[src/rtl/dpi_call_scheduler.sv]
// Round-robin scheduler sharing one foreign-call channel among NUM_REQ requesters.
// One call in flight; WAIT is bounded by TIMEOUT and completion returns to the owner.
module dpi_call_scheduler #(
    parameter int NUM_REQ = 4,
    parameter int DATA_W  = 32,
    parameter int TIMEOUT = 16
) (
    input  logic                      clk,
    input  logic                      rst,
    input  logic [NUM_REQ-1:0]        req_valid,
    input  logic [2*NUM_REQ-1:0]      req_op,
    input  logic [DATA_W*NUM_REQ-1:0] req_data,
    output logic [NUM_REQ-1:0]        req_ready,
    output logic                      call_valid,
    output logic [1:0]                call_op,
    output logic [DATA_W-1:0]         call_data,
    input  logic                      call_ready,
    input  logic                      rsp_valid,
    input  logic [DATA_W-1:0]         rsp_data,
    input  logic                      rsp_err,
    output logic [NUM_REQ-1:0]        done_valid,
    output logic [DATA_W-1:0]         done_data,
    output logic                      done_err,
    output logic [DATA_W-1:0]         int_out,
    output logic                      bool_out,
    output logic                      busy
);

    localparam int PTR_W = (NUM_REQ > 1) ? $clog2(NUM_REQ) : 1;
    localparam int TMR_W = $clog2(TIMEOUT + 1);

    localparam logic [1:0] OP_SET_INT  = 2'd0;
    localparam logic [1:0] OP_SET_BOOL = 2'd2;
    localparam logic [1:0] OP_RSVD     = 2'd3;

    typedef enum logic [1:0] {S_IDLE, S_ISSUE, S_WAIT, S_DONE} state_t;

    state_t             state, state_nxt;
    logic [PTR_W-1:0]   rr_ptr;
    logic [PTR_W-1:0]   owner;
    logic [1:0]         op_q;
    logic [DATA_W-1:0]  data_q;
    logic [DATA_W-1:0]  res_data;
    logic               res_err;
    logic [TMR_W-1:0]   timer;
    logic               timeout_hit;
    logic               take;
    logic               grant_found;
    logic [PTR_W-1:0]   grant_idx;
    logic [PTR_W:0]     cand;
    logic [NUM_REQ-1:0] ready_raw;

    logic [1:0]        op_arr   [NUM_REQ];
    logic [DATA_W-1:0] data_arr [NUM_REQ];

    for (genvar g = 0; g < NUM_REQ; g++) begin : g_unpack
        assign op_arr[g]   = req_op[2*g +: 2];
        assign data_arr[g] = req_data[DATA_W*g +: DATA_W];
    end

    // Scan from rr_ptr upward with wrap; the first live request wins.
    always_comb begin
        grant_found = 1'b0;
        grant_idx   = '0;
        cand        = '0;
        for (int i = 0; i < NUM_REQ; i++) begin
            cand = {1'b0, rr_ptr} + (PTR_W+1)'(i);
            if (cand >= (PTR_W+1)'(NUM_REQ))
                cand = cand - (PTR_W+1)'(NUM_REQ);
            if (!grant_found && req_valid[cand[PTR_W-1:0]]) begin
                grant_found = 1'b1;
                grant_idx   = cand[PTR_W-1:0];
            end
        end
    end

    assign take        = (state == S_IDLE) && grant_found;
    assign timeout_hit = (timer == TMR_W'(TIMEOUT - 1));

    always_comb begin
        state_nxt = state;
        ready_raw = '0;
        case (state)
            S_IDLE: begin
                if (take) begin
                    ready_raw[grant_idx] = 1'b1;
                    state_nxt = (op_arr[grant_idx] == OP_RSVD) ? S_DONE : S_ISSUE;
                end
            end
            S_ISSUE: if (call_ready) state_nxt = S_WAIT;
            S_WAIT:  if (rsp_valid || timeout_hit) state_nxt = S_DONE;
            S_DONE:  state_nxt = S_IDLE;
            default: state_nxt = S_IDLE;
        endcase
    end

    always_ff @(posedge clk or posedge rst) begin
        if (rst) begin
            state    <= S_IDLE;
            rr_ptr   <= '0;
            timer    <= '0;
            int_out  <= '0;
            bool_out <= 1'b0;
        end else begin
            state <= state_nxt;
            if (state == S_ISSUE)
                timer <= '0;
            else if (state == S_WAIT)
                timer <= timer + 1'b1;
            if (state == S_DONE) begin
                rr_ptr <= (owner == PTR_W'(NUM_REQ - 1)) ? '0 : owner + 1'b1;
                if (!res_err) begin
                    if (op_q == OP_SET_INT)  int_out  <= res_data;
                    if (op_q == OP_SET_BOOL) bool_out <= res_data[0];
                end
            end
        end
    end

    // Result defaults to "error, zero" at accept so reserved ops and timeouts need no extra path.
    always_ff @(posedge clk) begin
        if (take) begin
            owner    <= grant_idx;
            op_q     <= op_arr[grant_idx];
            data_q   <= data_arr[grant_idx];
            res_data <= '0;
            res_err  <= 1'b1;
        end else if (state == S_WAIT) begin
            if (rsp_valid) begin
                res_data <= rsp_data;
                res_err  <= rsp_err;
            end else if (timeout_hit) begin
                res_data <= '0;
                res_err  <= 1'b1;
            end
        end
    end

    assign req_ready  = rst ? '0 : ready_raw;
    assign call_valid = (state == S_ISSUE);
    assign call_op    = call_valid ? op_q : 2'd0;
    assign call_data  = call_valid ? data_q : '0;
    assign done_valid = (state == S_DONE) ? (NUM_REQ'(1) << owner) : '0;
    assign done_data  = (state == S_DONE) ? res_data : '0;
    assign done_err   = (state == S_DONE) ? res_err : 1'b0;
    assign busy       = (state != S_IDLE);

endmodule
[config.mk]
export PLATFORM = asap7
export DESIGN_NAME = dpi_call_scheduler
export DESIGN_NICKNAME = d
export VERILOG_FILES = /design/src/rtl/dpi_call_scheduler.sv
export SDC_FILE = /design/constraint.sdc
export NUM_CORES = 1
export LEC_CHECK = 0
export BUFFER_PORTS_ARGS = -buffer_cell BUFx3_ASAP7_75t_R
export CAP_MARGIN = 25
export CORE_MARGIN = 2
export CORE_UTILIZATION = 40
export CORNER = WC
export CTS_CLUSTER_SIZE = 25
export DETAILED_ROUTE_END_ITERATION = 10
export GPL_ROUTABILITY_DRIVEN = 0
export GPL_TIMING_DRIVEN = 0
export PLACE_DENSITY = 0.68
export REMOVE_ABC_BUFFERS = 1
export SLEW_MARGIN = 20
export SYNTH_ARGS = -nofsm -noshare
export SYNTH_HDL_FRONTEND = slang
export SYNTH_SLANG_ARGS = --single-unit
[constraint.sdc]
# times in ps, capacitances in fF
create_clock -name clk -period 920 [get_ports clk]
set_clock_uncertainty 20 [all_clocks]
set_input_delay 92 -clock clk [delete_from_list [all_inputs] [get_ports clk]]
set_output_delay 92 -clock clk [all_outputs]
set_load 10 [all_outputs]
==> results of run 1 <==
==> area by class of cell <==
class                           count  area share, %
Inverter                           84           3.01
Tap cell                          110           2.60
Timing Repair Buffer              330           24.7
Tie cell                           42           1.49
Sequential cell                   111           29.2
Clock buffer                       11           1.45
Clock inverter                      4          0.567
Multi-Input combinational cell    445           37.0
==> logic make-up after synthesis <==
| family | share of synthesized area [%] |
|---|---|
| AOI/OAI and AO/OA | 29.5 |
| xor gates and xnor gates | 0.178 |
| buffers and inverters | 9.49 |
| other | 0.0484 |
| DFF | 39.9 |
| and+or+nand+nor | 20.8 |
==> sequential cells by signal (all words and copies together) (netlist names) <==
signal	cells
timer	5
rr_ptr	2
data_q	32
int_out	32
res_err	1
op_q	2
res_data	32
state	2
owner	2
bool_out	1
==> through the flow <==
stage	hold WS, ps	setup slack (ps)	total power, mW
floorplan	73.2	39.0	0.639
global placement	73.7	-188	0.761
detailed placement	74.5	233	0.775
CTS	5.75	110	0.848
global route	0.171	92.4	0.871
finish	6.26	120	0.842
==> power by group <==
| part | internal [mW] | total [mW] | leakage (nW) | switching (mW) |
|---|---|---|---|---|
| Clock | 0.0339 | 0.0752 | 43.4 | 0.0412 |
| Combinational | 0.226 | 0.533 | 1350 | 0.305 |
| Sequential | 0.197 | 0.234 | 287 | 0.0366 |
==> metal layers <==
metal	wire, um	GRT usage (%)	vias up
M1	-	-	3023
M2	981	18.3	3995
M3	1090	15.1	624
M4	577	8.54	113
M5	130	3.07	2
M6	6	0	0
M7	0	0	-
==> critical path, cell delays in order, from the launching register on <==
cell	delay (ps)
DFFASRHQNx1	125
NAND2x1	22
OA211x2	113
OAI21x1	86
BUFx6f	51
AND2x2	85
AND2x2	51
BUFx3	47
==> timing repair <==
item / 4_1_cts / 5_1_grt
hold endpoints to repair: 13 / 0
setup buffers: 0 / 0
hold buffers: 2 / 0
==> worst min path at each step <==
stage | start | end | slack, ps | cells after the start
floorplan | res_data[10]$_SDFFE_PP0P_ | int_out[10]$_DFFE_PP0P_ | 73 | 2
CTS | call_ready | state[1]$_DFFE_PP0P_ | 6 | 3
global placement | res_data[24]$_SDFFE_PP0P_ | int_out[24]$_DFFE_PP0P_ | 74 | 2
global route | call_ready | state[1]$_DFFE_PP0P_ | 0.2 | 3
detailed placement | res_data[9]$_SDFFE_PP0P_ | int_out[9]$_DFFE_PP0P_ | 74 | 2
finish | call_ready | state[1]$_DFFE_PP0P_ | 6 | 3
==> layout by cell type, fill, tap and decap left out, types with 32 or more instances in the layout <==
cell type    instances
AND2x2              77
TIEHIx1             42
AO32x1              34
NOR2x1              38
DFFASRHQNx1         42
AO21x1              48
NAND2x1             74
OA21x2              71
INVx1               82
OA211x2             36
AO222x2             32
DFFHQNx1            69
BUFx3              294
==> metrics, run 1 <==
outcome completed; routed wire length 2.79 mm; Starting Density 40.6%; Post-synth top cells 83 x INVx1, 77 x AND2x2, 74 x NAND2x1; vias in the first global route 7,243; row cnt 55; worst setup path startpoint rr_ptr[0]$_DFFE_PP0P_; RSZ-0062 raised after global routing no; Clk pin slew, worst setup/hold paths 56 ps; Critical Path AT 688 ps; Cells after Synth 703; Non-Filler Instances 1,137; Worst Path Required 808 ps; clk buf depth 2; Crit Path Category reg -> out; drt wl/cell 2.45 um; first-pass GRT wire length between 4 and 5 mm; Yosys top cell by area DFFHQNx1; share of the yosys chip area belonging to registers 39.9%; area occupied by multi-input gates 45.6 sq um; initial detailed-routing violation count 210; Ports 287; ANT nets after route 0; Vias per Instance 6.82; Area contributors post-synth DFFHQNx1 22%, DFFASRHQNx1 18%, OA21x2 8.0%; Synth Area per Inst 0.128 sq um; library cells used by synthesis 29; Primary FF master, synth DFFHQNx1; Inst Count DP 1,120; clock sink total 111; Final Hold Vio Count 0; flop-to-flop setup slack 271 ps; Synth Cell Area 90.3 sq um; PostCTS Resize Cnt 0; reg2reg start rr_ptr[0]$_DFFE_PP0P_; remaining global-route overflow 0; CP Capture Type primary output; area grow syn2layout 36.7%; Chip Height 19.0 um; Yosys warnings 1; share of cells above drive strength 1 55.7%; drt pass-1 iters 4; Final setup viols 0; DRC violations left 0; post-synthesis register bit count 111; PwrDens about 7000 nW/um^2; worst r2r dst data_q[14]$_DFFE_PP_; crit path to req_ready[2]; Root Buffer BUFx4; Max-Cap Viols 0; H-tree Lvls 3; crit path time final approximately 800 ps; Lkg Pwr 1680 nW; Die Wd 19.0 um; Post-DP Area between 100 and 150 sq um; final worst-path cycle share between 80 and 90%; VDD IR max approximately 2.2 mV; Reg2Reg Depth 9; Async SR Flop Fraction 37.8%; DR vias 7,757; worst-skew pair later-pin latency 104 ps; die area 362 sq um; slew at the pin closest to its max-slew limit approximately 200 ps; gr usage total 9.01%; Final #Nets 1,200; CP max FO 34; Antenna diodes 0; Max-slew headroom 37.4%; share of the synthesized area in the top cell type 22.3%; Fillers 1,236; Post-Layout Inst Area 123 sq um; core area 222 sq um; Port Buffers around 290; Final Core Density 55.6%; DPL Wire Length 2.25 mm; startpoint types flop; Slew Viols, Final 0; TritonCTS clock tree built; fmax 1.25 GHz; FF/Latch Area 36.0 sq um; setup_tns 0 ps; Hold Path Class in -> reg; CTS Buf Count 9; largest net degree at the start of global routing 38; most numerous cell in the Yosys netlist INVx1
(Power assumes the default switching activity.)
==> run 2, diff against run 1 <==
Clock period 920 ps to 820 ps, I/O delays scaled along.
==> run 2 against run 1 <==
  * Setup slack worse by 93 ps
  * Global-route usage about the same
  * Flip-flop and latch count is the same
==> metrics, run 2 (synthesis gave the netlist of run 1 again) <==
area grow syn2layout 36.8%; RSZ-0062 raised after global routing no; initial detailed-routing violation count 218; die area between 300 and 400 sq um; DPL Wire Length 2.25 mm; share of cells above drive strength 1 a little under three fifths; most common cell after layout, fill and taps aside BUFx3; Slew Viols, Final 0; flop-to-flop setup slack between 150 and 200 ps; CP Cell Sequence NAND2x1, OA211x2, OAI21x1, BUFx6f, AND2x2, AND2x2, BUFx3; wire length on M3 1.09 mm; TritonCTS clock tree built; fmax approximately 1.3 GHz; PostCTS Resize Cnt 0; clock sink total between 100 and 150; Final Hold Vio Count 0; reg2reg start rr_ptr[0]$_DFFE_PP0P_; H-tree Lvls 3; Lkg Pwr approximately 1700 nW; remaining global-route overflow 0; row cnt between 50 and 60; CP max stage cell DFFASRHQNx1; M2 Wirelength 992 um; startpoint types flop; CP max FO 34; Root Buffer BUFx4; CP Capture Type primary output; Worst Path Required 718 ps; Final setup viols 0; Max-Cap Viols 0; Worst Hold End res_data[21]$_SDFFE_PP0P_; Die Wd 19.0 um; gr usage total under 10%; highest cell delay on the worst timing path between 100 and 150 ps; M4 wire len 573 um; Antenna diodes 0; clk buf depth 2; CTS Buf Count 9; outcome completed; core area ~220 sq um; commonest non-fill, non-tap cells in the layout 294 x BUFx3, 82 x INVx1, 77 x AND2x2; crit-path most repeated cell AND2x2; Inst Count DP 1,120; Crit Path Category reg -> out; Non-Filler Instances about 1,100; Hold Path Cell Cnt 3; drt pass-1 iters 4; first-pass GRT wire length between 4 and 5 mm; worst-skew pair later-pin latency 104 ps; Post-Layout Inst Area 124 sq um; Fillers 1,238; Clk pin slew, worst setup/hold paths approximately 56 ps; ANT nets after route 0; final worst-path cycle share 96.7%; worst r2r dst data_q[14]$_DFFE_PP_; Critical Path AT 691 ps; drt wl/cell around 2.5 um; largest net degree at the start of global routing 38; hold path start rsp_data[21]; Post-DP Area roughly 120 sq um; VDD IR max 2.44 mV; DR vias 7,766; Ports approximately 290; top flop regs data_q: 32 flops, int_out: 32 flops, res_data: 32 flops; Reg2Reg Depth 9; Vias per Instance 6.82; PwrDens between 7000 and 8000 nW/um^2; routed wire length 2.79 mm; DRC violations left 0; final total power around 0.94 mW; Port Buffers 286; slew at the pin closest to its max-slew limit 197 ps; Starting Density between 40 and 50%; Final #Nets roughly 1,200; Max-slew headroom slightly below 40%; crit path time final a little under 800 ps; vias in the first global route 7,246; Hold Path Class in -> reg; Chip Height 19.0 um
==> run 2: per-layer routing <==
layer | track usage [%] | up-vias | share of wire, %
M1 | - | 3025 | -
M2 | 18.3 | 4024 | 36
M3 | 15.1 | 590 | 39
M4 | 8.54 | 123 | 21
M5 | 3.07 | 4 | 4.7
M6 | 0 | 0 | 0.11
M7 | 0 | - | 0
==> run 2: power by group <==
part | switching (mW) | internal (mW) | total [mW]
Sequential | 0.0411 | 0.221 | 0.263
Combinational | 0.342 | 0.254 | 0.598
Clock | 0.0462 | 0.0381 | 0.0843
==> run 2: how the worst max path moves through the flow <==
stage                                      to                   from  slack, ps
after floorplan           data_q[0]$_DFFE_PP_           req_valid[1]        -51
after global placement    data_q[3]$_DFFE_PP_           req_valid[1]       -278
after detailed placement         req_ready[2]  rr_ptr[0]$_DFFE_PP0P_        147
after CTS                        req_ready[2]  rr_ptr[0]$_DFFE_PP0P_         20
after global routing             req_ready[2]  rr_ptr[0]$_DFFE_PP0P_          2
final                            req_ready[2]  rr_ptr[0]$_DFFE_PP0P_         27
==> run 2: area by class of cell <==
class | instances | area (sq um) | share of cell area (%)
multi-input cells | 445 | 45.6 | 36.9
flip-flops and latches | 111 | 36.0 | 29.2
repair buffers | 331 | 30.6 | 24.8
inverters | 84 | 3.72 | 3.01
well taps | 110 | 3.21 | 2.60
tie cells | 42 | 1.84 | 1.49
clock buffers | 11 | 1.79 | 1.45
clock inverters | 4 | 0.700 | 0.567
==> run 2: what timing repair did <==
item                                   in CTS  in global routing
hold buffers                                3                  0
setup endpoints to repair                   0                  0
endpoints found under the hold margin      14                  0
setup buffers                               0                  0
==> run 2: critical path, delay by kind of cell, from the launching register on <==
family          cells  cell delay, ps
compound gates      2             199
flops               1             125
simple gates        3             161
buf+inv             2              98
==> run 2: per-stage QoR <==
stage	hold WS [ps]	TNS [ps]	setup slack, ps	utilization [%]
finish	8.83	0	26.8	55.6
CTS	8.02	0	19.7	55.6
floorplan	73.2	-2178	-51.0	-
detailed placement	74.5	0	147	54.4
global placement	73.7	-18315	-278	52.0
global route	2.13	0	2.39	55.6
==> run 3, diff against run 2 <==
Settings changed: CTS_BUF_LIST from default to BUFx4_ASAP7_75t_R BUFx8_ASAP7_75t_R, SLEW_MARGIN 20 to 30.
==> run 3 against run 2 <==
  * Design area decreased by 0.20%
  * Utilization shrank 0.11 points
  * Sequential share of layout area is 0.059 points higher
  * Total power down 1.5%
  * Count of clock-buffer cells in the layout is 1 lower
  * Register-to-register slack about the same
  * Critical endpoint unchanged
  * Largest power group unchanged
==> metrics, run 3 (synthesis gave the netlist of run 1 again) <==
wire length on M3 around 1.1 mm; die area approximately 360 sq um; post-CTS setup buffer count 0; hold slack a little under 9 ps; area grow syn2layout 36.5%; Post-Layout Inst Area 123 sq um; Antenna diodes 0; Inst Count DP roughly 1,100; CTS Buf Count 9; Hold Path Class in -> reg; largest net degree at the start of global routing 38; Port Buffers 286; DR vias 7,859; Clk pin slew, worst setup/hold paths 58 ps; final worst-path cycle share 95.5%; Internal Power around 0.5 mW; Fillers 1,271; gr usage total 8.98%; Lkg Pwr about 1700 nW; clk buf depth 2; drt pass-1 iters 4; Final #Nets 1,209; clock sink total 111; CP Capture Type primary output; Final Hold Vio Count 0; commonest non-fill, non-tap cells in the layout 315 x BUFx3, 82 x INVx1, 77 x AND2x2; slew at the pin closest to its max-slew limit 199 ps; DPL Wire Length ~2.3 mm; worst-skew pair later-pin latency 101 ps; M4 wire len slightly below 600 um; highest cell delay on the worst timing path 130 ps; crit path time final 783 ps; CP bufs+invs 3; Net Sw Frac 46.3%; crit-path most repeated cell AND2x2; sequential share of power between 20 and 30%; routed wire length 2.78 mm; Max-slew headroom 37.8%; Max-Cap Viols 0; Post-DP Area 121 sq um; VDD IR max 2.25 mV; Combinational Power Share 64.3%; row cnt 55; startpoint types flop; CP max stage cell DFFASRHQNx1; fmax 1.28 GHz; first-pass GRT wire length 4.12 mm; Die Wd 19.0 um; Worst Path Required 718 ps; Root Buffer BUFx4; Critical Path AT between 600 and 700 ps; PwrDens 7550 nW/um^2; RSZ-0062 raised after global routing no; pre-CTS WS 144 ps; Final Core Density 55.5%; NetSw 0.430 mW; setup_tns 0 ps; Vias per Instance between 6 and 7; initial detailed-routing violation count roughly 190; H-tree Lvls 3; Slew Viols, Final 0; Final setup viols 0; TritonCTS clock tree built; drt wl/cell ~2.4 um; DRC violations left 0; Ports between 200 and 300; CP max FO 34; core area 222 sq um; outcome completed; Starting Density about two fifths; ANT nets after route 0; remaining global-route overflow 0; most common cell after layout, fill and taps aside BUFx3; top cell family by delay on the critical path simple AND/OR/NAND/NOR gates; final total power 0.931 mW; Clk pwr share roughly 7.5%; Crit Path Category reg -> out; vias in the first global route 7,242; share of cells above drive strength 1 56.1%; Chip Height 19.0 um; M2 Wirelength 984 um; Non-Filler Instances 1,147; top flop regs data_q: 32 flops, int_out: 32 flops, res_data: 32 flops; CP Cell Sequence NAND2x1, OA211x2, OAI21x1, BUFx4f, BUFx6f, AND2x2, AND2x2, BUFx3; final worst slack 37.2 ps
## run 3: changes by cell type in the layout (fill, tap and decap cells not counted), sizes merged
cell and delta:
BUF +7, CKINVDC +1, INV +1
## run 3: cell type report
| class | instances | area [sq um] | area share [%] |
|---|---|---|---|
| multi-input cells | 445 | 45.6 | 37.0 |
| flip-flops and latches | 111 | 36.0 | 29.2 |
| repair buffers | 339 | 30.7 | 24.9 |
| inverters | 84 | 3.72 | 3.02 |
| well taps | 110 | 3.21 | 2.60 |
| tie cells | 42 | 1.84 | 1.49 |
| clock inverters | 6 | 1.08 | 0.875 |
| clock buffers | 10 | 1.02 | 0.828 |
## run 3: routing by layer
layer	global-route usage [%]	part of all wire (%)	vias up
M7	0	0	-
M6	0	0	0
M5	2.89	4.8	0
M4	8.92	21	119
M3	15.0	39	617
M2	18.0	35	4081
M1	-	-	3042
## run 3: final timing paths
check                                         start                       end  slack, ps  cells past startpoint
min in group asynchronous                       rst   int_out[23]$_DFFE_PP0P_         16                      4
max reg2reg                   rr_ptr[0]$_DFFE_PP0P_      data_q[14]$_DFFE_PP_        169                     10
max in group asynchronous                       rst      timer[2]$_DFFE_PP0P_        631                      6
min                                     rsp_data[3]  res_data[3]$_SDFFE_PP0P_          9                      3
min reg2reg                res_data[5]$_SDFFE_PP0P_    int_out[5]$_DFFE_PP0P_         64                      2
max                           rr_ptr[0]$_DFFE_PP0P_              req_ready[2]         37                      8
## run 3: power groups by stage
stage          sequential, mW  clock [mW]  combinational (mW)
4_1_cts                 0.263      0.0718               0.603
5_1_grt                 0.266      0.0753               0.623
2_1_floorplan           0.264           0               0.453
6_report                0.262      0.0700               0.598
3_3_place_gp            0.268           0               0.586
3_5_place_dp            0.268           0               0.601
## run 3: timing repair
item / in CTS / in global routing
hold buffers: 3 / 0
resized for setup: 0 / 0
endpoints found under the hold margin: 14 / 0
## run 3: worst register-to-register path, delay by kind of cell (launching register included)
| kind | cells | stage delay, ps |
|---|---|---|
| AO/OA/AOI/OAI | 5 | 297 |
| buffers and inverters | 4 | 167 |
| flip-flops | 1 | 130 |
| AND/OR/NAND/NOR | 1 | 34 |
